[config.mk]
export PLATFORM = asap7
export DESIGN_NAME = jk_seq_ctrl
export DESIGN_NICKNAME = d
export VERILOG_FILES = /design/src/rtl/jk_seq_ctrl.sv
export SDC_FILE = /design/constraint.sdc
export NUM_CORES = 1
export LEC_CHECK = 0
export BUFFER_PORTS_ARGS = -buffer_cell BUFx2_ASAP7_75t_R
export CAP_MARGIN = 15
export CORE_AREA = 1 1 5.1 5.3
export CORNER = WC
export CTS_CLUSTER_DIAMETER = 5
export DETAILED_ROUTE_END_ITERATION = 12
export DIE_AREA = 0 0 6.1 6.3
export HOLD_SLACK_MARGIN = 8.0
export PLACE_DENSITY = 0.71
export SLEW_MARGIN = 0
export SYNTH_ARGS = -nofsm -noshare
export SYNTH_HDL_FRONTEND = slang
export SYNTH_SLANG_ARGS = --single-unit
export TNS_END_PERCENT = 5
[constraint.sdc]
# times in ps, capacitances in fF
create_clock -name clock -period 450 [get_ports clock]
set_clock_uncertainty 15 [all_clocks]
set_input_delay 90 -clock clock [delete_from_list [all_inputs] [get_ports clock]]
set_output_delay 90 -clock clock [all_outputs]
set_load 5 [all_outputs]
[src/rtl/jk_seq_ctrl.sv]
// Serial pattern detector that drives J/K excitation for a downstream flag flop.
// A match sets the flag (J); an acknowledge clears it (K), deferred one cycle if it collides with a match.
//
// state | meaning
// ------+---------------------------------------------
// S0    | no prefix of PATTERN seen
// S1    | first bit of PATTERN seen
// S11   | first two bits of PATTERN seen
// S110  | first three bits seen; next matching bit is a hit
// 4-7   | unused, forced back to S0 on the next edge
module jk_seq_ctrl #(
   parameter logic [3:0] PATTERN = 4'b1101
) (
   input  logic       clock,
   input  logic       clear_n,
   input  logic       enable,
   input  logic       bit_in,
   input  logic       ack_in,
   output logic [1:0] jk_out,
   output logic       detect,
   output logic [3:0] det_count,
   output logic [2:0] state
);

   typedef enum logic [2:0] {
      S0   = 3'd0,
      S1   = 3'd1,
      S11  = 3'd2,
      S110 = 3'd3
   } state_t;

   state_t     r_state;
   logic       r_pend_clr;
   logic [1:0] r_jk;
   logic       r_detect;
   logic [3:0] r_count;

   logic       w_valid;
   logic       w_match;
   logic [1:0] w_next_len;

   // Longest proper prefix of PATTERN that is a suffix of (matched prefix + new bit).
   function automatic logic [1:0] f_next(input logic [1:0] len, input logic b);
      logic [3:0] h;
      logic [1:0] nxt;
      case (len)
         2'd0:    h = {3'b000, b};
         2'd1:    h = {2'b00, PATTERN[3], b};
         2'd2:    h = {1'b0, PATTERN[3:2], b};
         default: h = {PATTERN[3:1], b};
      endcase
      nxt = 2'd0;
      if (h[0] == PATTERN[3]) nxt = 2'd1;
      if ((len >= 2'd1) && (h[1:0] == PATTERN[3:2])) nxt = 2'd2;
      if ((len >= 2'd2) && (h[2:0] == PATTERN[3:1])) nxt = 2'd3;
      return nxt;
   endfunction

   always_comb begin
      w_valid    = (r_state[2] == 1'b0);
      w_match    = enable && w_valid && (r_state[1:0] == 2'd3) && (bit_in == PATTERN[0]);
      w_next_len = f_next(r_state[1:0], bit_in);
   end

   always_ff @(posedge clock or negedge clear_n) begin
      if (!clear_n) begin
         r_state    <= S0;
         r_pend_clr <= 1'b0;
         r_jk       <= 2'b00;
         r_detect   <= 1'b0;
         r_count    <= 4'h0;
      end else begin
         if (!w_valid)
            r_state <= S0;
         else if (enable)
            r_state <= state_t'({1'b0, w_next_len});

         r_detect <= w_match;
         if (w_match && (r_count != 4'hF))
            r_count <= r_count + 4'd1;

         // A set always wins; a clear that collides with it waits in r_pend_clr.
         if (w_match) begin
            r_jk       <= 2'b10;
            r_pend_clr <= r_pend_clr | ack_in;
         end else if (r_pend_clr || ack_in) begin
            r_jk       <= 2'b01;
            r_pend_clr <= 1'b0;
         end else begin
            r_jk       <= 2'b00;
         end
      end
   end

   assign jk_out    = r_jk;
   assign detect    = r_detect;
   assign det_count = r_count;
   assign state     = r_state;

endmodule

==> results.toml, run 1 <==
[cts]
postCtsResizedCells = 0
cts.htree.levels = 1
cts_num_sinks = 9
post-cts-setup-buffer-count = 0
clk_latency_ps = 57
holdBufCountCts = 0
cts_made_buffers = 3
ctsLongestPathBuffers = 2
clock_tree_from_tritoncts = "built"
clk_transition_reported_paths_ps = 29
root_buffer = "BUFx2_ASAP7_75t_R"

[yosys]
synth_cells = 46
synth_adder_area_share_pct = 0
ys_warn_count = 1
netlist-cell-type-count = 21
synthTopCellsByArea = "DFFASRHQNx1_ASAP7_75t_R, OA21x2_ASAP7_75t_R, INVx1_ASAP7_75t_R"
synth_sequential_area_ratio_pct = 52.6
cell_type_with_the_highest_aggregate_area_in_the_netlist = "DFFASRHQNx1_ASAP7_75t_R"
syn-mean-instance-area_um2 = 0.141
yosys.area.top_type_share_pct = 52.6
combined_area_of_all_synthesized_cells_um2 = 6.49
synth_comb_area_leader = "compound AO/OA/AOI/OAI gates"
synth.ff_latch_count = 9
synth_compound_area_share_pct = 20.0
synth_xor_xnor_area_share_pct = 0
synthSimpleGateAreaFrac_pct = 14.8

[timing]
timing.fmax_ghz = 2.76
rsz_0062_raised_after_global_routing = "no"
final_report_setup_violation_count = 0
hold_viol_final = 0
hold_slack_ps = 13.7
setup_total_negative_slack_ps = 0
max_slew_margin_pct = 76.6
final_worst_setup_slack_ps = 87.4
worst-slew-pin-transition_ps = 74.9
timing.final.crit_period_ps = 363
final_period_utilization_pct = 80.6
drv_slew = 0

[critical_path]
worst_ep_arrival_time_ps = 258
criticalPathCategory = "register to output port"
critical_path_required_ps = 345
worst_r2r_path_depth = 3
path_buf_inv = 2
worst_path_largest_cell_delay_ps = 118
critPathTopFamily = "flip-flops"
critPathLaunchType = "register"
timing.critical_path.to_type = "output port"
crit_cells = 2
worstPathCellList = "INVx2 -> BUFx2"
worst_path_max_delay_cell = "DFFASRHQNx1_ASAP7_75t_R"
maximum_fanout_along_the_worst_path = 5

[detailed_routing]
drt.antenna.violating_nets = 0
m4_wl_post_dr_um = 18
wl_m3_um = 45
via_count = 466
drt_drc_violations_left = 0
initialDrtViolationCount = 7
finalWirelength_um = 108
post_drt_via_cell_ratio = 4.71
routedWlPerCell_um = 1.09
m2_length_um = 39
detailedRoute.firstPassIterationCount = 3

[placed_design]
port-buffer-count = 13
pre_cts_slack_ps = 99.9
dp.final_hpwl_um = 89.6
placed_insts = 95
gp_congestion = 0.486

[worst_hold_path]
holdCritPathClass = "input port to async pin"

[cells_and_area]
multiInputGateArea_um2 = 2.26
areaGrowthSynthToFinish_pct = 35.7
seqCellArea_um2 = 3.41
post_layout_nonfiller_instances = 99
fraction_of_final_layout_cells_with_drive_strength_greater_than_1_pct = 44.9
fillCellCount = 96
fin_nets = 75
antenna-diode-count = 0

[pwr]
post-layout-total-power_w = 0.0000807
power_density_mw_per_mm2 = 9170
ir_worst_vdd_mv = 2.48
static-leakage-power_nw = 78.0

[die]
io_pins = 15
core_um2 = 16.4
start_util_pct = 39.6
die_h_um = 6.30
design.die.area_um2 = 38.4
number_of_cell_rows = 15
die_w_um = 6.10

[grt]
track_usage_pct = 4.04
largest_net_degree_at_the_start_of_global_routing = 10
global_route_wire_length_before_repair_um = 189
grt_remaining_overflow = 0
first_global_vias = 474

[job]
timing.max_cap.violations = 0

[run_status]
run_status = "finished clean"
routing by layer:
metal  vias up  track usage [%]  part of all wire [%]
M7           -                0                     0
M6           0                0                     0
M5           0             3.05                   5.6
M4           5             2.87                    17
M3          35             6.51                    42
M2         242             7.95                    36
M1         184                -                     -
worst register-to-register path, delay by kind of cell, from the launching register on:
kind / cells / stage delay, ps
flops: 1 / 118
simple gates: 3 / 197
synth_stat cells:
master and number:
DFFASRHQNx1_ASAP7_75t_R 9, INVx1_ASAP7_75t_R 8, INVx2_ASAP7_75t_R 4, OA21x2_ASAP7_75t_R 4, AO21x1_ASAP7_75t_R 3, AOI21x1_ASAP7_75t_R 2, BUFx2_ASAP7_75t_R 2, AND2x4_ASAP7_75t_R 1
AND3x1_ASAP7_75t_R 1, AND3x2_ASAP7_75t_R 1, AND4x2_ASAP7_75t_R 1, AND5x1_ASAP7_75t_R 1, AO221x2_ASAP7_75t_R 1, NAND2x1_ASAP7_75t_R 1, OA211x2_ASAP7_75t_R 1, OAI21x1_ASAP7_75t_R 1
OR2x2_ASAP7_75t_R 1, OR4x1_ASAP7_75t_R 1, OR5x1_ASAP7_75t_R 1, TIEHIx1_ASAP7_75t_R 1, TIELOx1_ASAP7_75t_R 1
final timing paths:
path                                   start            to  slack, ps
min in group clock                    ack_in     jk_out[0]         54
max in group asynchronous            clear_n  det_count[0]        384
worst max-delay path                state[0]      state[0]         87
worst max register to register      state[0]  det_count[2]        119
worst min-delay path                 clear_n  det_count[3]         14
worst min register to register  det_count[0]  det_count[0]         76
layout by cell type, fill, tap and decap left out:
cell type	instances
BUFx2_ASAP7_75t_R	17
DFFASRHQNx1_ASAP7_75t_R	9
TIEHIx1_ASAP7_75t_R	9
INVx1_ASAP7_75t_R	8
INVx2_ASAP7_75t_R	4
OA21x2_ASAP7_75t_R	4
AO21x1_ASAP7_75t_R	3
AOI21x1_ASAP7_75t_R	2
AND3x2_ASAP7_75t_R	1
NAND2x1_ASAP7_75t_R	1
OR5x1_ASAP7_75t_R	1
AND5x1_ASAP7_75t_R	1
OA211x2_ASAP7_75t_R	1
OR2x2_ASAP7_75t_R	1
OAI21x1_ASAP7_75t_R	1
AND3x1_ASAP7_75t_R	1
AND4x2_ASAP7_75t_R	1
AO221x2_ASAP7_75t_R	1
OR4x1_ASAP7_75t_R	1
AND2x4_ASAP7_75t_R	1
TIELOx1_ASAP7_75t_R	1
where the power goes:
group | internal, W | switching (W) | total (W)
Combinational | 0.0000152 | 0.0000216 | 0.0000369
Sequential | 0.0000244 | 0.00000618 | 0.0000306
Clock | 0.00000698 | 0.00000626 | 0.0000132
Total | 0.0000466 | 0.0000341 | 0.0000807
stage by stage:
| step | util (%) | area (um^2) |
|---|---|---|
| after floorplan | - | 6.84 |
| after global placement | 51.9 | 8.51 |
| after detailed placement | 51.9 | 8.51 |
| after CTS | 53.7 | 8.81 |
| after global routing | 53.7 | 8.81 |
| final | 53.7 | 8.81 |
final cells by class:
cell class	count	share of cell area (%)
well taps	30	9.93
inverters	12	6.62
multi-input cells	21	25.7
repair buffers	13	10.8
flip-flops and latches	9	38.7
tie cells	10	4.97
clock buffers	4	3.31
sequential cells by signal, indices dropped and copies added, names as in the netlist:
name        flops
state           2
det_count       4
detect          1
jk_out          1
r_pend_clr      1
kinds of logic (layout without fill, tap and decap cells):
| group | after synthesis | in the layout |
|---|---|---|
| flip-flops | 9 | 9 |
| AO/OA/AOI/OAI | 12 | 12 |
| buffers and inverters | 14 | 29 |
| other | 2 | 10 |
| AND/OR/NAND/NOR | 9 | 9 |
No activity file was read; power rests on OpenSTA's default activity.
==> run 2, diff against run 1 <==
--- a/config.mk
+++ b/config.mk
@@ -13,7 +13,7 @@
 export DETAILED_ROUTE_END_ITERATION = 12
 export DIE_AREA = 0 0 6.1 6.3
 export HOLD_SLACK_MARGIN = 8.0
-export PLACE_DENSITY = 0.71
+export PLACE_DENSITY = 0.73
 export SLEW_MARGIN = 0
 export SYNTH_ARGS = -nofsm -noshare
 export SYNTH_HDL_FRONTEND = slang
==> constraint.sdc (replaced) <==
# times in ps, capacitances in fF
create_clock -name clock -period 304 [get_ports clock]
set_clock_uncertainty 15 [all_clocks]
set_input_delay 60.8 -clock clock [delete_from_list [all_inputs] [get_ports clock]]
set_output_delay 60.8 -clock clock [all_outputs]
set_load 5 [all_outputs]
==> results.toml, run 2 (same netlist as run 1, synthesis figures left out) <==
[critical_path]
worst_ep_arrival_time_ps = 365
critical_path_required_ps = 341
worst_path_largest_cell_delay_ps = 104
maximum_fanout_along_the_worst_path = 2
path_buf_inv = 1
worst_path_max_delay_cell = "DFFASRHQNx1_ASAP7_75t_R"
timing.critical_path.to_type = "register"
critPathLaunchType = "register"
worstPathCellList = "BUFx3 -> OR5x1 -> OR4x1 -> AND2x4"
criticalPathCategory = "register to register"
critPathTopFamily = "simple AND/OR/NAND/NOR gates"

[grt]
use_m4_pct = 2.06
track_usage_pct = 4.84
grt_remaining_overflow = 0
globalRoutem3Util_pct = 9.19
grt_use_m2_pct = 8.73
largest_net_degree_at_the_start_of_global_routing = 10
first_global_vias = 557
global_route_wire_length_before_repair_um = 225
grt.busiest_layer = "M3"

[timing]
hold_viol_final = 0
max_slew_margin_pct = 77.7
rsz_0062_raised_after_global_routing = "yes"
timing.fmax_ghz = 3.05
final_worst_setup_slack_ps = -24.0
timing.final.crit_period_ps = 328
final_report_setup_violation_count = 10
worst-slew-pin-transition_ps = 71.4
final_period_utilization_pct = 108
drv_slew = 0

[pwr]
pwr-share-seq_pct = 27.4
ir_worst_vdd_mv = 3.31
p_switching_w = 0.0000617
power.share.switching_pct = 38.5
power.share.clock_pct = 12.3
power.internal_w = 0.0000982
power.share.combinational_pct = 60.4
static-leakage-power_nw = 120
power_density_mw_per_mm2 = 14800

[placed_design]
placed_insts = 103
gp_congestion = 0.505
dp.final_hpwl_um = 103
port-buffer-count = 13

[job]
timing.max_cap.violations = 0

[cells_and_area]
fraction_of_final_layout_cells_with_drive_strength_greater_than_1_pct = 58.5
antenna-diode-count = 0
post_layout_nonfiller_instances = 112
mostFrequentLayoutCell = "BUFx2_ASAP7_75t_R"
final_cell_mix = "BUFx2_ASAP7_75t_R, DFFASRHQNx1_ASAP7_75t_R, TIEHIx1_ASAP7_75t_R, BUFx3_ASAP7_75t_R, INVx1_ASAP7_75t_R"
areaGrowthSynthToFinish_pct = 66.3
layout.core_utilization_pct = 65.8
largest_register_ff_count = 4
fin_nets = 88
fillCellCount = 86

[die]
number_of_cell_rows = 15
die_h_um = 6.30
design.die.area_um2 = 38.4
io_pins = 15
die_w_um = 6.10
start_util_pct = 39.6
core_um2 = 16.4

[detailed_routing]
routedWlPerCell_um = 1.22
detailedRoute.firstPassIterationCount = 2
drt_drc_violations_left = 0
post_drt_via_cell_ratio = 4.96
via_count = 556
drt.antenna.violating_nets = 0
finalWirelength_um = 137
initialDrtViolationCount = 6

[cts]
cts_num_sinks = 9
clock_tree_from_tritoncts = "built"
clk_latency_ps = 56
root_buffer = "BUFx2_ASAP7_75t_R"
cts_made_buffers = 3
cts.htree.levels = 1
clk_transition_reported_paths_ps = 27
ctsLongestPathBuffers = 2

[run_status]
run_status = "complete, but fails checks"
violations = "negative setup slack"

[worst_hold_path]
holdCritPathClass = "input port to async pin"
[run 2: layout make-up]
cell class	instances	area [um^2]	area share [%]
Inverter	12	0.627	5.81
Sequential cell	9	3.41	31.6
Tie cell	10	0.437	4.05
Tap cell	30	0.875	8.11
Multi-Input combinational cell	21	2.60	24.1
Clock buffer	4	0.292	2.70
Timing Repair Buffer	26	2.55	23.6
[run 2: through the flow]
step	hold slack (ps)	setup TNS, ps	instance area, um^2	total power [W]	worst slack (ps)
floorplan	17.6	-48.8	7.04	0.0000892	-18.8
global placement	52.2	0	9.30	0.000110	7.34
detailed placement	51.7	0	9.30	0.000111	4.43
CTS	9.26	-126	10.7	0.000158	-25.1
global route	8.05	-201	10.8	0.000165	-29.7
finish	8.72	-142	10.8	0.000160	-24.0
[run 2: path summary, 6_finish.rpt]
kind,from,end,slack (ps),depth (start not counted)
hold reg to reg,det_count[0],det_count[0],79,1
min in group clock,ack_in,jk_out[0],23,2
max in group asynchronous,clear_n,r_pend_clr,244,2
setup reg to reg,state[1],det_count[2],-24,4
setup / recovery,state[1],det_count[2],-24,4
hold / removal,clear_n,det_count[1],9,2
[run 2: worst reg2reg max path, stage delays in order (launching register included)]
cell and delay [ps]:
DFFASRHQNx1_ASAP7_75t_R 104, BUFx3_ASAP7_75t_R 40, OR5x1_ASAP7_75t_R 76, OR4x1_ASAP7_75t_R 58, AND2x4_ASAP7_75t_R 31
[run 2: per-layer routing]
layer,wire (um),vias to the layer above
M7,0,-
M6,0,0
M5,9,0
M4,13,10
M3,68,28
M2,45,308
M1,-,210
[run 2: power groups by stage]
stage,clock [W],sequential (W),combinational (W)
final,0.0000196,0.0000438,0.0000966
after global routing,0.0000207,0.0000442,0.0000996
after CTS,0.0000198,0.0000433,0.0000946
after detailed placement,0,0.0000453,0.0000654
after global placement,0,0.0000451,0.0000647
after floorplan,0,0.0000450,0.0000442
[run 2: timing repair]
action,CTS,global route
pin swaps,3,2
hold buffers,1,0
setup endpoints to repair,6,13
hold endpoints to repair,9,0
setup buffers,4,0
resized for setup,23,3
==> run 3, diff against run 2 <==
--- a/config.mk
+++ b/config.mk
@@ -7,13 +7,15 @@
 export LEC_CHECK = 0
 export BUFFER_PORTS_ARGS = -buffer_cell BUFx2_ASAP7_75t_R
 export CAP_MARGIN = 15
-export CORE_AREA = 1 1 5.1 5.3
+export CELL_PAD_IN_SITES_DETAIL_PLACEMENT = 1
+export CELL_PAD_IN_SITES_GLOBAL_PLACEMENT = 1
+export CORE_MARGIN = 0.75
+export CORE_UTILIZATION = 34
 export CORNER = WC
 export CTS_CLUSTER_DIAMETER = 5
 export DETAILED_ROUTE_END_ITERATION = 12
-export DIE_AREA = 0 0 6.1 6.3
 export HOLD_SLACK_MARGIN = 8.0
-export PLACE_DENSITY = 0.73
+export PLACE_DENSITY = 0.78
 export SLEW_MARGIN = 0
 export SYNTH_ARGS = -nofsm -noshare
 export SYNTH_HDL_FRONTEND = slang
==> results.toml, run 3 (same netlist as run 1, synthesis figures left out) <==
[critical_path]
worstReg2RegEnd = "det_count[2]"
worst_path_largest_cell_delay_ps = 102
path_buf_inv = 1
criticalPathCategory = "register to register"
worst_r2r_path_depth = 4
critical_path_required_ps = 341
worst-r2r-setup-slack_ps = -21
worst_path_max_delay_cell = "DFFASRHQNx1_ASAP7_75t_R"
worst_ep_arrival_time_ps = 361
maximum_fanout_along_the_worst_path = 2
critPathLaunchType = "register"
crit-reg2reg-launch = "state[1]"
worstPathCellList = "BUFx3 -> OR5x1 -> OR4x1 -> AND2x4"
timing.critical_path.to_type = "register"
critPathTopFamily = "simple AND/OR/NAND/NOR gates"

[cts]
ctsLongestPathBuffers = 2
clock_tree_from_tritoncts = "built"
cts.htree.levels = 1
clk_latency_ps = 56
clk_transition_reported_paths_ps = 28
cts_num_sinks = 9
cts_made_buffers = 3
root_buffer = "BUFx2_ASAP7_75t_R"

[placed_design]
dp.final_hpwl_um = 106
gp_congestion = 0.509
port-buffer-count = 13
placed_insts = 100

[grt]
track_usage_pct = 5.69
largest_net_degree_at_the_start_of_global_routing = 10
first_global_vias = 564
global_route_wire_length_before_repair_um = 243
grt_remaining_overflow = 0

[cells_and_area]
seqCellArea_um2 = 3.41
areaGrowthSynthToFinish_pct = 63.8
fillCellCount = 139
antenna-diode-count = 0
fraction_of_final_layout_cells_with_drive_strength_greater_than_1_pct = 57.5
mostFrequentLayoutCell = "BUFx2_ASAP7_75t_R"
final_cell_mix = "BUFx2_ASAP7_75t_R, DFFASRHQNx1_ASAP7_75t_R, TIEHIx1_ASAP7_75t_R, INVx1_ASAP7_75t_R, BUFx3_ASAP7_75t_R"
fin_nets = 86
multiInputGateArea_um2 = 2.60
largest_register_ff_count = 4
post_layout_nonfiller_instances = 110

[detailed_routing]
post_drt_via_cell_ratio = 4.95
initialDrtViolationCount = 0
routedWlPerCell_um = 1.32
via_count = 545
m4_wl_post_dr_um = 11
drt_drc_violations_left = 0
detailedRoute.firstPassIterationCount = 1
finalWirelength_um = 145
m2_length_um = 51
wl_m3_um = 76
drt.antenna.violating_nets = 0

[timing]
hold_viol_final = 0
timing.fmax_ghz = 3.08
hold_slack_ps = 8.93
final_worst_setup_slack_ps = -20.6
worst-slew-pin-transition_ps = 70.1
rsz_0062_raised_after_global_routing = "yes"
max_slew_margin_pct = 78.1
final_period_utilization_pct = 107
setup_total_negative_slack_ps = -89.8
final_report_setup_violation_count = 8
drv_slew = 0
timing.final.crit_period_ps = 325

[die]
number_of_cell_rows = 15
start_util_pct = 37.1
die_h_um = 5.87
io_pins = 15
design.die.area_um2 = 34.4
core_um2 = 17.5
die_w_um = 5.87

[job]
timing.max_cap.violations = 0

[run_status]
run_status = "complete, but fails checks"
violations = "negative setup slack"

[pwr]
static-leakage-power_nw = 117
ir_worst_vdd_mv = 3.80
power_density_mw_per_mm2 = 14900

[worst_hold_path]
holdCritPathClass = "input port to async pin"
-- run 3: worst register-to-register path, stage delays in order (launching register included) --
cell	delay, ps
DFFASRHQNx1_ASAP7_75t_R	102
BUFx3_ASAP7_75t_R	39
OR5x1_ASAP7_75t_R	76
OR4x1_ASAP7_75t_R	58
AND2x4_ASAP7_75t_R	31
-- run 3: power by group --
| part | leakage, nW | total [W] | internal (W) | switching (W) |
|---|---|---|---|---|
| combinational | 91.0 | 0.0000953 | 0.0000513 | 0.0000440 |
| sequential | 21.7 | 0.0000438 | 0.0000361 | 0.00000772 |
| clock | 3.77 | 0.0000194 | 0.0000103 | 0.00000911 |
| total | 117 | 0.000159 | 0.0000977 | 0.0000608 |
-- run 3: how the worst max path moves through the flow --
stage          startpoint      endpoint  slack [ps]  cells after the start
5_1_grt          state[1]  det_count[2]         -27                      4
2_1_floorplan    state[0]  det_count[2]         -19                      4
3_5_place_dp       enable  det_count[2]           1                      5
6_report         state[1]  det_count[2]         -21                      4
3_3_place_gp       enable  det_count[2]           5                      5
4_1_cts          state[1]  det_count[2]         -21                      4
-- run 3: per-stage QoR --
| step | cell area [um^2] | power [W] | setup slack [ps] | util [%] |
|---|---|---|---|---|
| final | 10.6 | 0.000159 | -20.6 | 60.8 |
| after global placement | 9.08 | 0.000109 | 4.53 | 51.9 |
| after floorplan | 7.04 | 0.0000892 | -18.8 | - |
| after detailed placement | 9.08 | 0.000110 | 1.35 | 51.9 |
| after global routing | 10.6 | 0.000165 | -27.2 | 60.8 |
| after CTS | 10.5 | 0.000155 | -20.8 | 60.0 |
-- run 3: area by class of cell --
class | instances | share of cell area, %
well taps | 30 | 8.23
clock buffers | 4 | 2.74
inverters | 12 | 5.90
repair buffers | 24 | 22.5
flip-flops and latches | 9 | 32.1
multi-input cells | 21 | 24.4
tie cells | 10 | 4.12
-- run 3: timing repair --
item / in CTS / in global routing
gates resized for setup: 21 / 4
setup buffers: 5 / 0
setup endpoints to repair: 7 / 11
hold buffers: 1 / 0
endpoints found under the hold margin: 9 / 0
pin swaps: 1 / 1
-- run 3: routing by layer --
layer	share of wire [%]	GRT usage, %
M2	35	10.3
M3	52	12.3
M4	7.6	1.99
M5	3.4	3.11
M6	0	0
M7	0	0
